--- config.mk ---
export PLATFORM = ihp-sg13g2
export DESIGN_NAME = full_add_sub
export DESIGN_NICKNAME = d
export VERILOG_FILES = /design/src/rtl/fas_pkg.sv /design/src/rtl/fas_bit.sv /design/src/rtl/full_add_sub.sv
export SDC_FILE = /design/constraint.sdc
export NUM_CORES = 1
export LEC_CHECK = 0
export BUFFER_PORTS_ARGS = -buffer_cell sg13g2_buf_2
export CORE_MARGIN = 25
export CORE_UTILIZATION = 30
export DETAILED_ROUTE_END_ITERATION = 6
export GPL_TIMING_DRIVEN = 0
export SYNTH_ARGS = -nofsm -noshare
export SYNTH_HDL_FRONTEND = slang
export SYNTH_SLANG_ARGS = --single-unit
--- constraint.sdc ---
create_clock -name clk -period 1.35 [get_ports clk]
set_input_delay 0.135 -clock clk [delete_from_list [all_inputs] [get_ports clk]]
set_output_delay 0.135 -clock clk [all_outputs]
set_load 0.005 [all_outputs]
--- src/rtl/fas_pkg.sv ---
// Shared definitions for the ripple-carry adder/subtractor: mode encoding,
// result struct and a bit-serial reference function for benches.
package fas_pkg;

  localparam logic ADD = 1'b1;
  localparam logic SUB = 1'b0;
  localparam int   MAX_WIDTH = 64;

  typedef struct packed {
    logic                 ovf;
    logic                 cout;
    logic [MAX_WIDTH-1:0] s;
  } fas_res_t;

  // Walks the same carry chain as the hardware; width must be 1..MAX_WIDTH.
  function automatic fas_res_t fas_ref(input int width,
                                       input logic [MAX_WIDTH-1:0] a,
                                       input logic [MAX_WIDTH-1:0] b,
                                       input logic cin,
                                       input logic a_ns);
    fas_res_t         r;
    logic [MAX_WIDTH:0] c;
    logic             bx;
    r    = '0;
    c    = '0;
    c[0] = cin;
    for (int i = 0; i < width; i++) begin
      bx       = b[i] ^ (a_ns == SUB);
      r.s[i]   = a[i] ^ bx ^ c[i];
      c[i+1]   = (a[i] & bx) | (a[i] & c[i]) | (bx & c[i]);
    end
    r.cout = c[width];
    r.ovf  = c[width] ^ c[width-1];
    return r;
  endfunction

endpackage

--- src/rtl/fas_bit.sv ---
// One-bit full adder-subtractor cell; b is inverted when a_ns selects subtract.
module fas_bit
  import fas_pkg::*;
(
  input  logic a,
  input  logic b,
  input  logic cin,
  input  logic a_ns,
  output logic s,
  output logic cout
);

  logic w_bx;

  assign w_bx = b ^ (a_ns == SUB);
  assign s    = a ^ w_bx ^ cin;
  assign cout = (a & w_bx) | (a & cin) | (w_bx & cin);

endmodule

--- src/rtl/full_add_sub.sv ---
// Parameterised ripple-carry adder/subtractor with a single registered output
// stage; operands are captured only when in_valid is high.
module full_add_sub #(
  parameter int WIDTH = 8
) (
  input  logic             clk,
  input  logic             rst,
  input  logic             in_valid,
  input  logic [WIDTH-1:0] a,
  input  logic [WIDTH-1:0] b,
  input  logic             cin,
  input  logic             a_ns,
  output logic             out_valid,
  output logic [WIDTH-1:0] s,
  output logic             cout,
  output logic             ovf
);

  logic [WIDTH:0]   w_c;
  logic [WIDTH-1:0] w_s;
  logic             w_ovf;

  logic             r_valid;
  logic [WIDTH-1:0] r_s;
  logic             r_cout;
  logic             r_ovf;

  assign w_c[0] = cin;

  generate
    for (genvar gi = 0; gi < WIDTH; gi++) begin : g_bit
      fas_bit u_bit (
        .a    (a[gi]),
        .b    (b[gi]),
        .cin  (w_c[gi]),
        .a_ns (a_ns),
        .s    (w_s[gi]),
        .cout (w_c[gi+1])
      );
    end
  endgenerate

  // For WIDTH=1 the lower tap is the raw carry-in.
  assign w_ovf = w_c[WIDTH] ^ w_c[WIDTH-1];

  // Result registers load only on valid so idle/X operands never reach outputs.
  always_ff @(posedge clk or posedge rst) begin
    if (rst) begin
      r_valid <= 1'b0;
      r_s     <= '0;
      r_cout  <= 1'b0;
      r_ovf   <= 1'b0;
    end else begin
      r_valid <= in_valid;
      if (in_valid) begin
        r_s    <= w_s;
        r_cout <= w_c[WIDTH];
        r_ovf  <= w_ovf;
      end
    end
  end

  assign out_valid = r_valid;
  assign s         = r_s;
  assign cout      = r_cout;
  assign ovf       = r_ovf;

endmodule

--- ihp-sg13g2_excerpts/config.mk ---
# Some lines of ihp-sg13g2/config.mk
# The design's config.mk overrides what is set with ?=.
export DONT_USE_CELLS += \
sg13g2_lgcp_1 \
sg13g2_sighold \
sg13g2_slgcp_1 \
sg13g2_dfrbp_2
export IO_PLACER_V ?= Metal2
export IO_PLACER_H ?= Metal3
export CORE_MARGIN ?= 17.5
export PLACE_DENSITY ?= 0.65
export MIN_ROUTING_LAYER    ?= Metal2
export MAX_ROUTING_LAYER    ?= Metal5
--- ihp-sg13g2_excerpts/tech.lef ---
# Some lines of ihp-sg13g2/lef/sg13g2_tech.lef
LAYER Metal1
  TYPE ROUTING ;
  DIRECTION HORIZONTAL ;
  PITCH 0.42 ;
  WIDTH 0.16 ;
END Metal1
LAYER Metal2
  TYPE ROUTING ;
  DIRECTION VERTICAL ;
  PITCH 0.48 ;
  WIDTH 0.20 ;
END Metal2
LAYER Metal3
  TYPE ROUTING ;
  DIRECTION HORIZONTAL ;
  PITCH 0.42 ;
  WIDTH 0.20 ;
END Metal3
LAYER Metal4
  TYPE ROUTING ;
  DIRECTION VERTICAL ;
  PITCH 0.48 ;
  WIDTH 0.20 ;
END Metal4
LAYER Metal5
  TYPE ROUTING ;
  DIRECTION HORIZONTAL ;
  PITCH 0.42 ;
  WIDTH 0.20 ;
END Metal5
# Some lines of ihp-sg13g2/lef/sg13g2_stdcell.lef
SITE CoreSite
  CLASS CORE ;
  SIZE 0.48 BY 3.78 ;
END CoreSite
--- ihp-sg13g2_excerpts/setRC.tcl ---
# Some lines of ihp-sg13g2/setRC.tcl
# Resistance in kohm and capacitance in pF, per um of wire. Final timing uses extracted values instead.
set_layer_rc -layer Metal2 -resistance 2.53519E-03 -capacitance 1.69121E-04
set_layer_rc -layer Metal3 -resistance 1.54329E-03 -capacitance 1.82832E-04
set_layer_rc -layer Metal4 -resistance 6.31424E-04 -capacitance 1.66454E-04
set_layer_rc -layer Metal5 -resistance 6.84051E-04 -capacitance 8.57431E-05
set_wire_rc -signal -resistance 2.07259E-03 -capacitance 1.73072E-04
set_wire_rc -clock -resistance 2.48603E-03 -capacitance 1.44812E-04
--- ihp-sg13g2_excerpts/cells.lib ---
/* Parts of the Liberty data used for synthesis and timing (excerpt, values as in the source). It
   holds, for a selection of cell families, the type with the most total area after synthesis. Some
   cells of the worst setup path after layout are included. Delay tables are given for some arcs of
   that path. Further tables are examples, with their first few index points only. Everything else
   is left out. */
/* ihp-sg13g2/lib/sg13g2_stdcell_typ_1p20V_25C.lib */
library (sg13g2_stdcell_typ_1p20V_25C) {
  delay_model : table_lookup;
  capacitive_load_unit (1,pf);
  leakage_power_unit : "1pW";
  time_unit : "1ns";
  voltage_unit : "1V";
  nom_temperature : 25;
  nom_voltage : 1.2;
  operating_conditions (sg13g2_stdcell_typ_1p20V_25C) {
    process : 1;
    temperature : 25;
    voltage : 1.2;
  }
  lu_table_template (TIMING_DELAY_7x7ds1) {
    variable_1 : input_net_transition;
    variable_2 : total_output_net_capacitance;
  }
  power_lut_template (passive_POWER_7x1ds1) {
    variable_1 : input_transition_time;
  }
  cell (sg13g2_a21oi_1) {
    area : 9.072;
    cell_leakage_power : 114.477;
    pin (Y) {
      direction : "output";
      function : "!((A1*A2)+B1)";
      max_capacitance : 0.3;
    }
    pin (A1) {
      direction : "input";
      capacitance : 0.00301392;
      rise_capacitance : 0.00298592;
      fall_capacitance : 0.00304192;
    }
    pin (A2) {
      direction : "input";
      capacitance : 0.00304949;
      rise_capacitance : 0.00309582;
      fall_capacitance : 0.00300316;
    }
    pin (B1) {
      direction : "input";
      capacitance : 0.00287829;
      rise_capacitance : 0.0029488;
      fall_capacitance : 0.00280779;
    }
  }
  cell (sg13g2_buf_2) {
    area : 9.072;
    pin (X) {
      direction : "output";
      function : "A";
      max_capacitance : 0.6;
      timing () {
        related_pin : "A";
        timing_sense : positive_unate;
        timing_type : combinational;
        cell_rise (TIMING_DELAY_7x7ds1) {
          index_1 ("0.0186, 0.0966, 0.174, 0.3294, 0.6408, 1.263, 2.5074");
          index_2 ("0.001, 0.0468, 0.078, 0.1296, 0.216, 0.36, 0.6");
          values ( \
            "0.0560683, 0.126202, 0.169967, 0.241918, 0.362315, 0.562233, 0.895548", \
            "0.0935084, 0.164723, 0.20844, 0.280341, 0.400506, 0.601202, 0.934418", \
            "0.117733, 0.190429, 0.234213, 0.306203, 0.42641, 0.626761, 0.960431", \
            "0.152792, 0.229717, 0.272788, 0.344359, 0.46425, 0.664215, 0.997503", \
            "0.200937, 0.287749, 0.330368, 0.401223, 0.520785, 0.719891, 1.05289", \
            "0.26609, 0.368462, 0.411913, 0.48229, 0.601108, 0.800279, 1.13212", \
            "0.354724, 0.48041, 0.528316, 0.600564, 0.719995, 0.917843, 1.24889" \
          );
        }
      }
    }
    pin (A) {
      direction : "input";
      capacitance : 0.00261926;
      rise_capacitance : 0.002663;
      fall_capacitance : 0.00257552;
    }
  }
  cell (sg13g2_dfrbpq_1) {
    area : 48.9888;
    cell_leakage_power : 510.516;
    pin (Q) {
      direction : "output";
      function : "IQ";
      max_capacitance : 0.3;
    }
    pin (CLK) {
      direction : "input";
      capacitance : 0.00276968;
      rise_capacitance : 0.00296935;
      fall_capacitance : 0.00253673;
      internal_power () {
        rise_power (passive_POWER_7x1ds1) {
          index_1 ("0.0186, 0.0966");
          values ( \
            "0.0110468, 0.0106605" \
          );
        }
      }
    }
    pin (D) {
      direction : "input";
      capacitance : 0.00141962;
      rise_capacitance : 0.00140953;
      fall_capacitance : 0.00142972;
    }
    pin (RESET_B) {
      direction : "input";
      capacitance : 0.00508666;
      rise_capacitance : 0.00509659;
      fall_capacitance : 0.00507838;
    }
    ff (IQ,IQN) {
      clear : "RESET_B'";
      clocked_on : "CLK";
      next_state : "D";
    }
  }
  cell (sg13g2_mux2_1) {
    area : 18.144;
    pin (X) {
      direction : "output";
      function : "(!S*A0)+(S*A1)";
      max_capacitance : 0.3;
      timing () {
        related_pin : "A1";
        timing_sense : positive_unate;
        timing_type : combinational;
        cell_rise (TIMING_DELAY_7x7ds1) {
          index_1 ("0.0186, 0.0966, 0.174, 0.3294, 0.6408, 1.263, 2.5074");
          index_2 ("0.001, 0.0234, 0.039, 0.0648, 0.108, 0.18, 0.3");
          values ( \
            "0.0739772, 0.147182, 0.190821, 0.262339, 0.381917, 0.58114, 0.91278", \
            "0.10688, 0.181721, 0.225516, 0.297168, 0.416751, 0.61599, 0.948034", \
            "0.128941, 0.206308, 0.25024, 0.32202, 0.441679, 0.640791, 0.972701", \
            "0.160148, 0.242939, 0.28699, 0.358847, 0.478802, 0.678058, 1.00997", \
            "0.203497, 0.297555, 0.341776, 0.413615, 0.533619, 0.732956, 1.0646", \
            "0.258935, 0.371554, 0.417337, 0.490087, 0.608886, 0.808814, 1.13903", \
            "0.327581, 0.465905, 0.518083, 0.59248, 0.712915, 0.912528, 1.24421" \
          );
        }
      }
    }
    pin (A0) {
      direction : "input";
      capacitance : 0.00278055;
      rise_capacitance : 0.00282301;
      fall_capacitance : 0.00273808;
    }
    pin (A1) {
      direction : "input";
      capacitance : 0.00288461;
      rise_capacitance : 0.0029269;
      fall_capacitance : 0.00284232;
    }
    pin (S) {
      direction : "input";
      capacitance : 0.00505031;
      rise_capacitance : 0.00509659;
      fall_capacitance : 0.00500403;
    }
  }
  cell (sg13g2_nand4_1) {
    area : 10.8864;
    pin (Y) {
      direction : "output";
      function : "!(A*B*C*D)";
      max_capacitance : 0.3;
      timing () {
        related_pin : "B";
        timing_sense : negative_unate;
        timing_type : combinational;
        cell_rise (TIMING_DELAY_7x7ds1) {
          index_1 ("0.0186, 0.0966, 0.174, 0.3294, 0.6408, 1.263, 2.5074");
          index_2 ("0.001, 0.0234, 0.039, 0.0648, 0.108, 0.18, 0.3");
          values ( \
            "0.0312434, 0.0946567, 0.137975, 0.210129, 0.329152, 0.528686, 0.860693", \
            "0.059887, 0.138172, 0.182566, 0.254297, 0.374038, 0.57377, 0.905449", \
            "0.0758231, 0.173476, 0.222421, 0.296577, 0.416669, 0.615867, 0.947887", \
            "0.0962333, 0.228698, 0.289446, 0.3749, 0.502147, 0.703886, 1.03609", \
            "0.121581, 0.309181, 0.391028, 0.501839, 0.654373, 0.874783, 1.21514", \
            "0.147528, 0.412491, 0.529128, 0.678987, 0.884307, 1.15649, 1.54115", \
            "0.16614, 0.536214, 0.705146, 0.924847, 1.20701, 1.57712, 2.06782" \
          );
        }
      }
    }
    pin (A) {
      direction : "input";
      capacitance : 0.00287103;
      rise_capacitance : 0.00290247;
      fall_capacitance : 0.00283958;
    }
    pin (B) {
      direction : "input";
      capacitance : 0.00301034;
      rise_capacitance : 0.00310698;
      fall_capacitance : 0.00291369;
    }
    pin (C) {
      direction : "input";
      capacitance : 0.00302907;
      rise_capacitance : 0.00313842;
      fall_capacitance : 0.00291972;
    }
    pin (D) {
      direction : "input";
      capacitance : 0.00299934;
      rise_capacitance : 0.00312127;
      fall_capacitance : 0.00287742;
    }
  }
  cell (sg13g2_o21ai_1) {
    area : 9.072;
    cell_leakage_power : 126.64;
    pin (Y) {
      direction : "output";
      function : "!((A1+A2)*B1)";
      max_capacitance : 0.3;
    }
    pin (A1) {
      direction : "input";
      capacitance : 0.00337155;
      rise_capacitance : 0.00346418;
      fall_capacitance : 0.00327892;
    }
    pin (A2) {
      direction : "input";
      capacitance : 0.0033406;
      rise_capacitance : 0.00352754;
      fall_capacitance : 0.00315366;
    }
    pin (B1) {
      direction : "input";
      capacitance : 0.00320963;
      rise_capacitance : 0.00329962;
      fall_capacitance : 0.00311964;
    }
  }
  cell (sg13g2_xnor2_1) {
    area : 14.5152;
    cell_leakage_power : 194.767;
    pin (Y) {
      direction : "output";
      function : "!(A^B)";
      max_capacitance : 0.3;
    }
    pin (A) {
      direction : "input";
      capacitance : 0.00562179;
      rise_capacitance : 0.00565498;
      fall_capacitance : 0.0055886;
    }
    pin (B) {
      direction : "input";
      capacitance : 0.00508831;
      rise_capacitance : 0.00510961;
      fall_capacitance : 0.00506701;
    }
  }
}
## Use of the excerpt's cells after synthesis

Instances and area:

| cell | count | total area (um^2) |
|---|---|---|
| dfrbpq_1 | 11 | 538.9 |
| xnor2_1 | 12 | 174.2 |
| o21ai_1 | 16 | 145.2 |
| a21oi_1 | 12 | 108.9 |
| mux2_1 | 5 | 90.7 |
| nand4_1 | 4 | 43.5 |
| other types (24) | 91 | 919.6 |
| total | 151 | 2021.0 |

## Worst setup path after layout, arc by arc

With extracted wires. A load is pins plus wire; the timer also models wire resistance, so a delay can differ from the table's value at that load.

| start of the path | value |
|---|---|
| kind | input port to flip-flop |
| input arrival | 0.1350 ns |

Arc by arc:

| cell | timing arc | transitions | wire delay to the input (ns) | input transition (ns) | fanout | load (pF) | cell delay (ns) |
|---|---|---|---|---|---|---|---|
| buf_2 | A to X | rise to rise | 0.0000 | 0.0001 | 4 | 0.0241 | 0.0823 |
| buf_8 | A to X | rise to rise | 0.0001 | 0.0580 | 3 | 0.0244 | 0.0841 |
| buf_4 | A to X | rise to rise | 0.0003 | 0.0268 | 8 | 0.0434 | 0.1097 |
| buf_8 | A to X | rise to rise | 0.0004 | 0.0581 | 3 | 0.0233 | 0.0838 |
| buf_8 | A to X | rise to rise | 0.0001 | 0.0264 | 8 | 0.0385 | 0.0743 |
| xor2_1 | A to X | rise to rise | 0.0002 | 0.0317 | 5 | 0.0199 | 0.1906 |
| nand4_1 | B to Y | rise to fall | 0.0002 | 0.1861 | 1 | 0.0035 | 0.1401 |
| nand4_1 | B to Y | fall to rise | 0.0000 | 0.1241 | 1 | 0.0058 | 0.0837 |
| buf_4 | A to X | rise to rise | 0.0001 | 0.0609 | 4 | 0.0192 | 0.1083 |
| xnor2_1 | A to Y | rise to rise | 0.0004 | 0.0369 | 1 | 0.0046 | 0.0910 |
| mux2_1 | A1 to X | rise to rise | 0.0000 | 0.0755 | 1 | 0.0017 | 0.1004 |

| at the end point | value |
|---|---|
| data arrival time | 1.2851 ns |
| data required time | 1.4038 ns |
| slack | 0.1187 ns |

==> results.sh <==
export IMPL_n_tap_cell=0
export IMPL_total_power_uw=1029
export IMPL_drive_above_1_share_pct=22.16
export IMPL_vdd_drop_max_uv=1647
export IMPL_die_h_um=132.1
export IMPL_cts_sinks=11
export IMPL_finalHoldViolCount=0
export IMPL_ys_warnings_count=1
export IMPL_p_leak_uw=0.2631
export IMPL_fmax_mhz=812.2
export IMPL_synth_common_cells="o21ai_1, nand2_1, a21oi_1, xnor2_1, dfrbpq_1"
export IMPL_fin_nets=216
export IMPL_cp_arrival_ps=1290
export IMPL_area_growth_pct=21.10
export IMPL_gr_total_overflow=0
export IMPL_status="finished, final reports clean"
export IMPL_num_antenna_cells=0
export IMPL_dieArea_um2=17450
export IMPL_timing_rr_start="s[6]"
export IMPL_firstDrtPassIters=4
export IMPL_pwr_share_comb_pct=32.1
export IMPL_numCtsBuffers=3
export IMPL_drc=0
export IMPL_netSwitchingPower_uw=239.4
export IMPL_ant_nets=0
export IMPL_drt_vias_per_instance=5.845
export IMPL_clockPowerShare_pct=14.3
export IMPL_vias=1134
export IMPL_dp_hpwl_um=3526
export IMPL_synthTopCellsByArea="dfrbpq_1, xnor2_1, o21ai_1"
export IMPL_switching_share_pct=23.27
export IMPL_io_buffers=30
export IMPL_dp_cells=187
export IMPL_r2r_cells=3
export IMPL_rsz0062_at_grt="no"
export IMPL_ctsLongestPathBuffers=2
export IMPL_max_cap_violations=0
export IMPL_hp_class="input port to register"
export IMPL_path_clk_slew_ps=40
export IMPL_track_usage_pct=3.361
export IMPL_wirelength_metal2_um=2106
export IMPL_clock_skew_ps=0
export IMPL_ys_seq_area_share_pct=26.66
export IMPL_clockRootBuffer="buf_4"
export IMPL_die_x_um=132.1
export IMPL_p_seq_share_pct=53.6
export IMPL_synth_nets=172
export IMPL_clk_latency_ps=170
export IMPL_ios=32
export IMPL_start_kind="input port"
export IMPL_yosysUniqueCellTypes=30
export IMPL_hold_end="out_valid"
export IMPL_drv_fanout=0
export IMPL_end_kind="register"
export IMPL_grt_start_max_net_pins=9
export IMPL_cp_data_required_time_ps=1400
export IMPL_rows=21
export IMPL_gp_congestion=0.4946
export IMPL_grt_pass1_wl_um=6919
export IMPL_setup_worst_path_class="input port to register"
export IMPL_yosysMostFrequentCell="o21ai_1"
export IMPL_yosysTopAreaCell="dfrbpq_1"
export IMPL_drt_iter0_drc=45
export IMPL_crit_path_max_fanout=8
export IMPL_synth_flop_cell="dfrbpq_1"
export IMPL_rr_endpoint="s[6]"
export IMPL_drt_total_wl_um=4085
export IMPL_hp_start="in_valid"
export IMPL_period_share_pct=91.21
export IMPL_dr_wl_metal3_um=1944
export IMPL_syn_area_per_cell_um2=13.39
export IMPL_min_path_cells=1
export IMPL_fp_coreArea_um2=6477
export IMPL_cts_max_level=1
export IMPL_tightest_slew_ps=325.6
export IMPL_setup_violations=0
export IMPL_wl_metal4_um=34
export IMPL_final_util_pct=37.79
export IMPL_placed_area_um2=2337
export IMPL_start_util_pct=31.20
export IMPL_cts_hold_buf=0
export IMPL_synth_seq_cells=11
export IMPL_ff2ff_setup_slack_ps=830
export IMPL_max_slew_margin_pct=87.01
export IMPL_fin_setup_tns_ps=0
export IMPL_grt_pass1_vias=1237
export IMPL_synth_top_area_share_pct=26.66
export IMPL_drv_slew=0
export IMPL_period_needed_ps=1231
export IMPL_syn_inst=151
export IMPL_wl_per_cell_um=21.06
export IMPL_fin_area_um2=2448
export IMPL_power_internal_uw=789.0
export IMPL_fin_cells=194
export IMPL_power_density_nw_per_um2=420.3
export IMPL_grt_antenna_before_repair=0
export IMPL_cts_tree="built"
export IMPL_synth_area_um2=2021
[what timing repair did]
action	CTS	global route
setup buffers	2	1
endpoints found under the setup margin	6	6
gates resized for setup	2	4
pin swaps	2	4
[flip-flops by register name, summed over array words and instances (netlist names)]
| signal | cells |
|---|---|
| s | 8 |
| cout | 1 |
| out_valid | 1 |
| ovf | 1 |
[how the worst max path moves through the flow]
stage               start    to  slack [ps]  depth (start not counted)
detailed placement   a_ns  s[7]        -430                         10
floorplan             cin  s[7]         190                          8
global route         b[0]  s[6]          20                          8
finish               a_ns  s[7]         120                         11
global placement     b[1]  s[7]         -40                          8
CTS                  a_ns  s[7]           7                         11
[layer usage]
layer / share of wire (%) / track usage [%] / vias up
Metal4: 0.83 / 0 / 0
Metal1: - / - / 627
Metal2: 52 / 7.996 / 491
Metal3: 48 / 5.698 / 16
Metal5: 0 / 0 / -
[cells in the final DEF, fill, tap and decap left out, drive strengths merged, types with 7 or more instances in the layout]
master / n
a21oi: 13
inv: 8
o21ai: 16
a22oi: 7
dfrbpq: 11
buf: 45
nand2b: 7
nor2: 9
xnor2: 12
nand2: 13
[critical path, stage by stage]
cell and delay [ps]:
buf_2 80, buf_8 80, buf_4 110, buf_8 80
buf_8 70, xor2_1 190, nand4_1 140, nand4_1 80
buf_4 110, xnor2_1 90, mux2_1 100
[kinds of logic after synthesis]
kind of cell           count (synthesis)  share of synthesized area [%]
XOR/XNOR                              18                          12.93
flip-flops                            11                          26.66
AO/OA/AOI/OAI                         42                          21.08
AND/OR/NAND/NOR                       64                          29.18
buffers and inverters                 11                          5.656
multiplexers                           5                          4.489
[power groups by stage]
stage	logic [uW]	registers (uW)	clock network (uW)
after CTS	331	554	151
final	330	551	147
after global routing	376	560	166
after floorplan	190	556	0
after detailed placement	324	558	0
after global placement	314	557	0
[area by class of cell]
| cell class | instances | area (um^2) |
|---|---|---|
| multi-input cells | 129 | 1368 |
| flip-flops and latches | 11 | 538.9 |
| plain buffers | 4 | 85.28 |
| inverters | 7 | 38.10 |
| clock buffers | 3 | 43.55 |
| repair buffers | 39 | 368.3 |
| clock inverters | 1 | 5.443 |
| fillers | 435 | 4030 |
[metrics by stage]
| stage | setup WS, ps | hold slack [ps] |
|---|---|---|
| floorplan | 194.5 | 167.2 |
| global placement | -39.32 | 259.9 |
| detailed placement | -425.9 | 261.9 |
| CTS | 6.865 | 85.87 |
| global route | 18.30 | 79.88 |
| finish | 118.7 | 86.22 |
No activity file was read; power rests on OpenSTA's default activity.
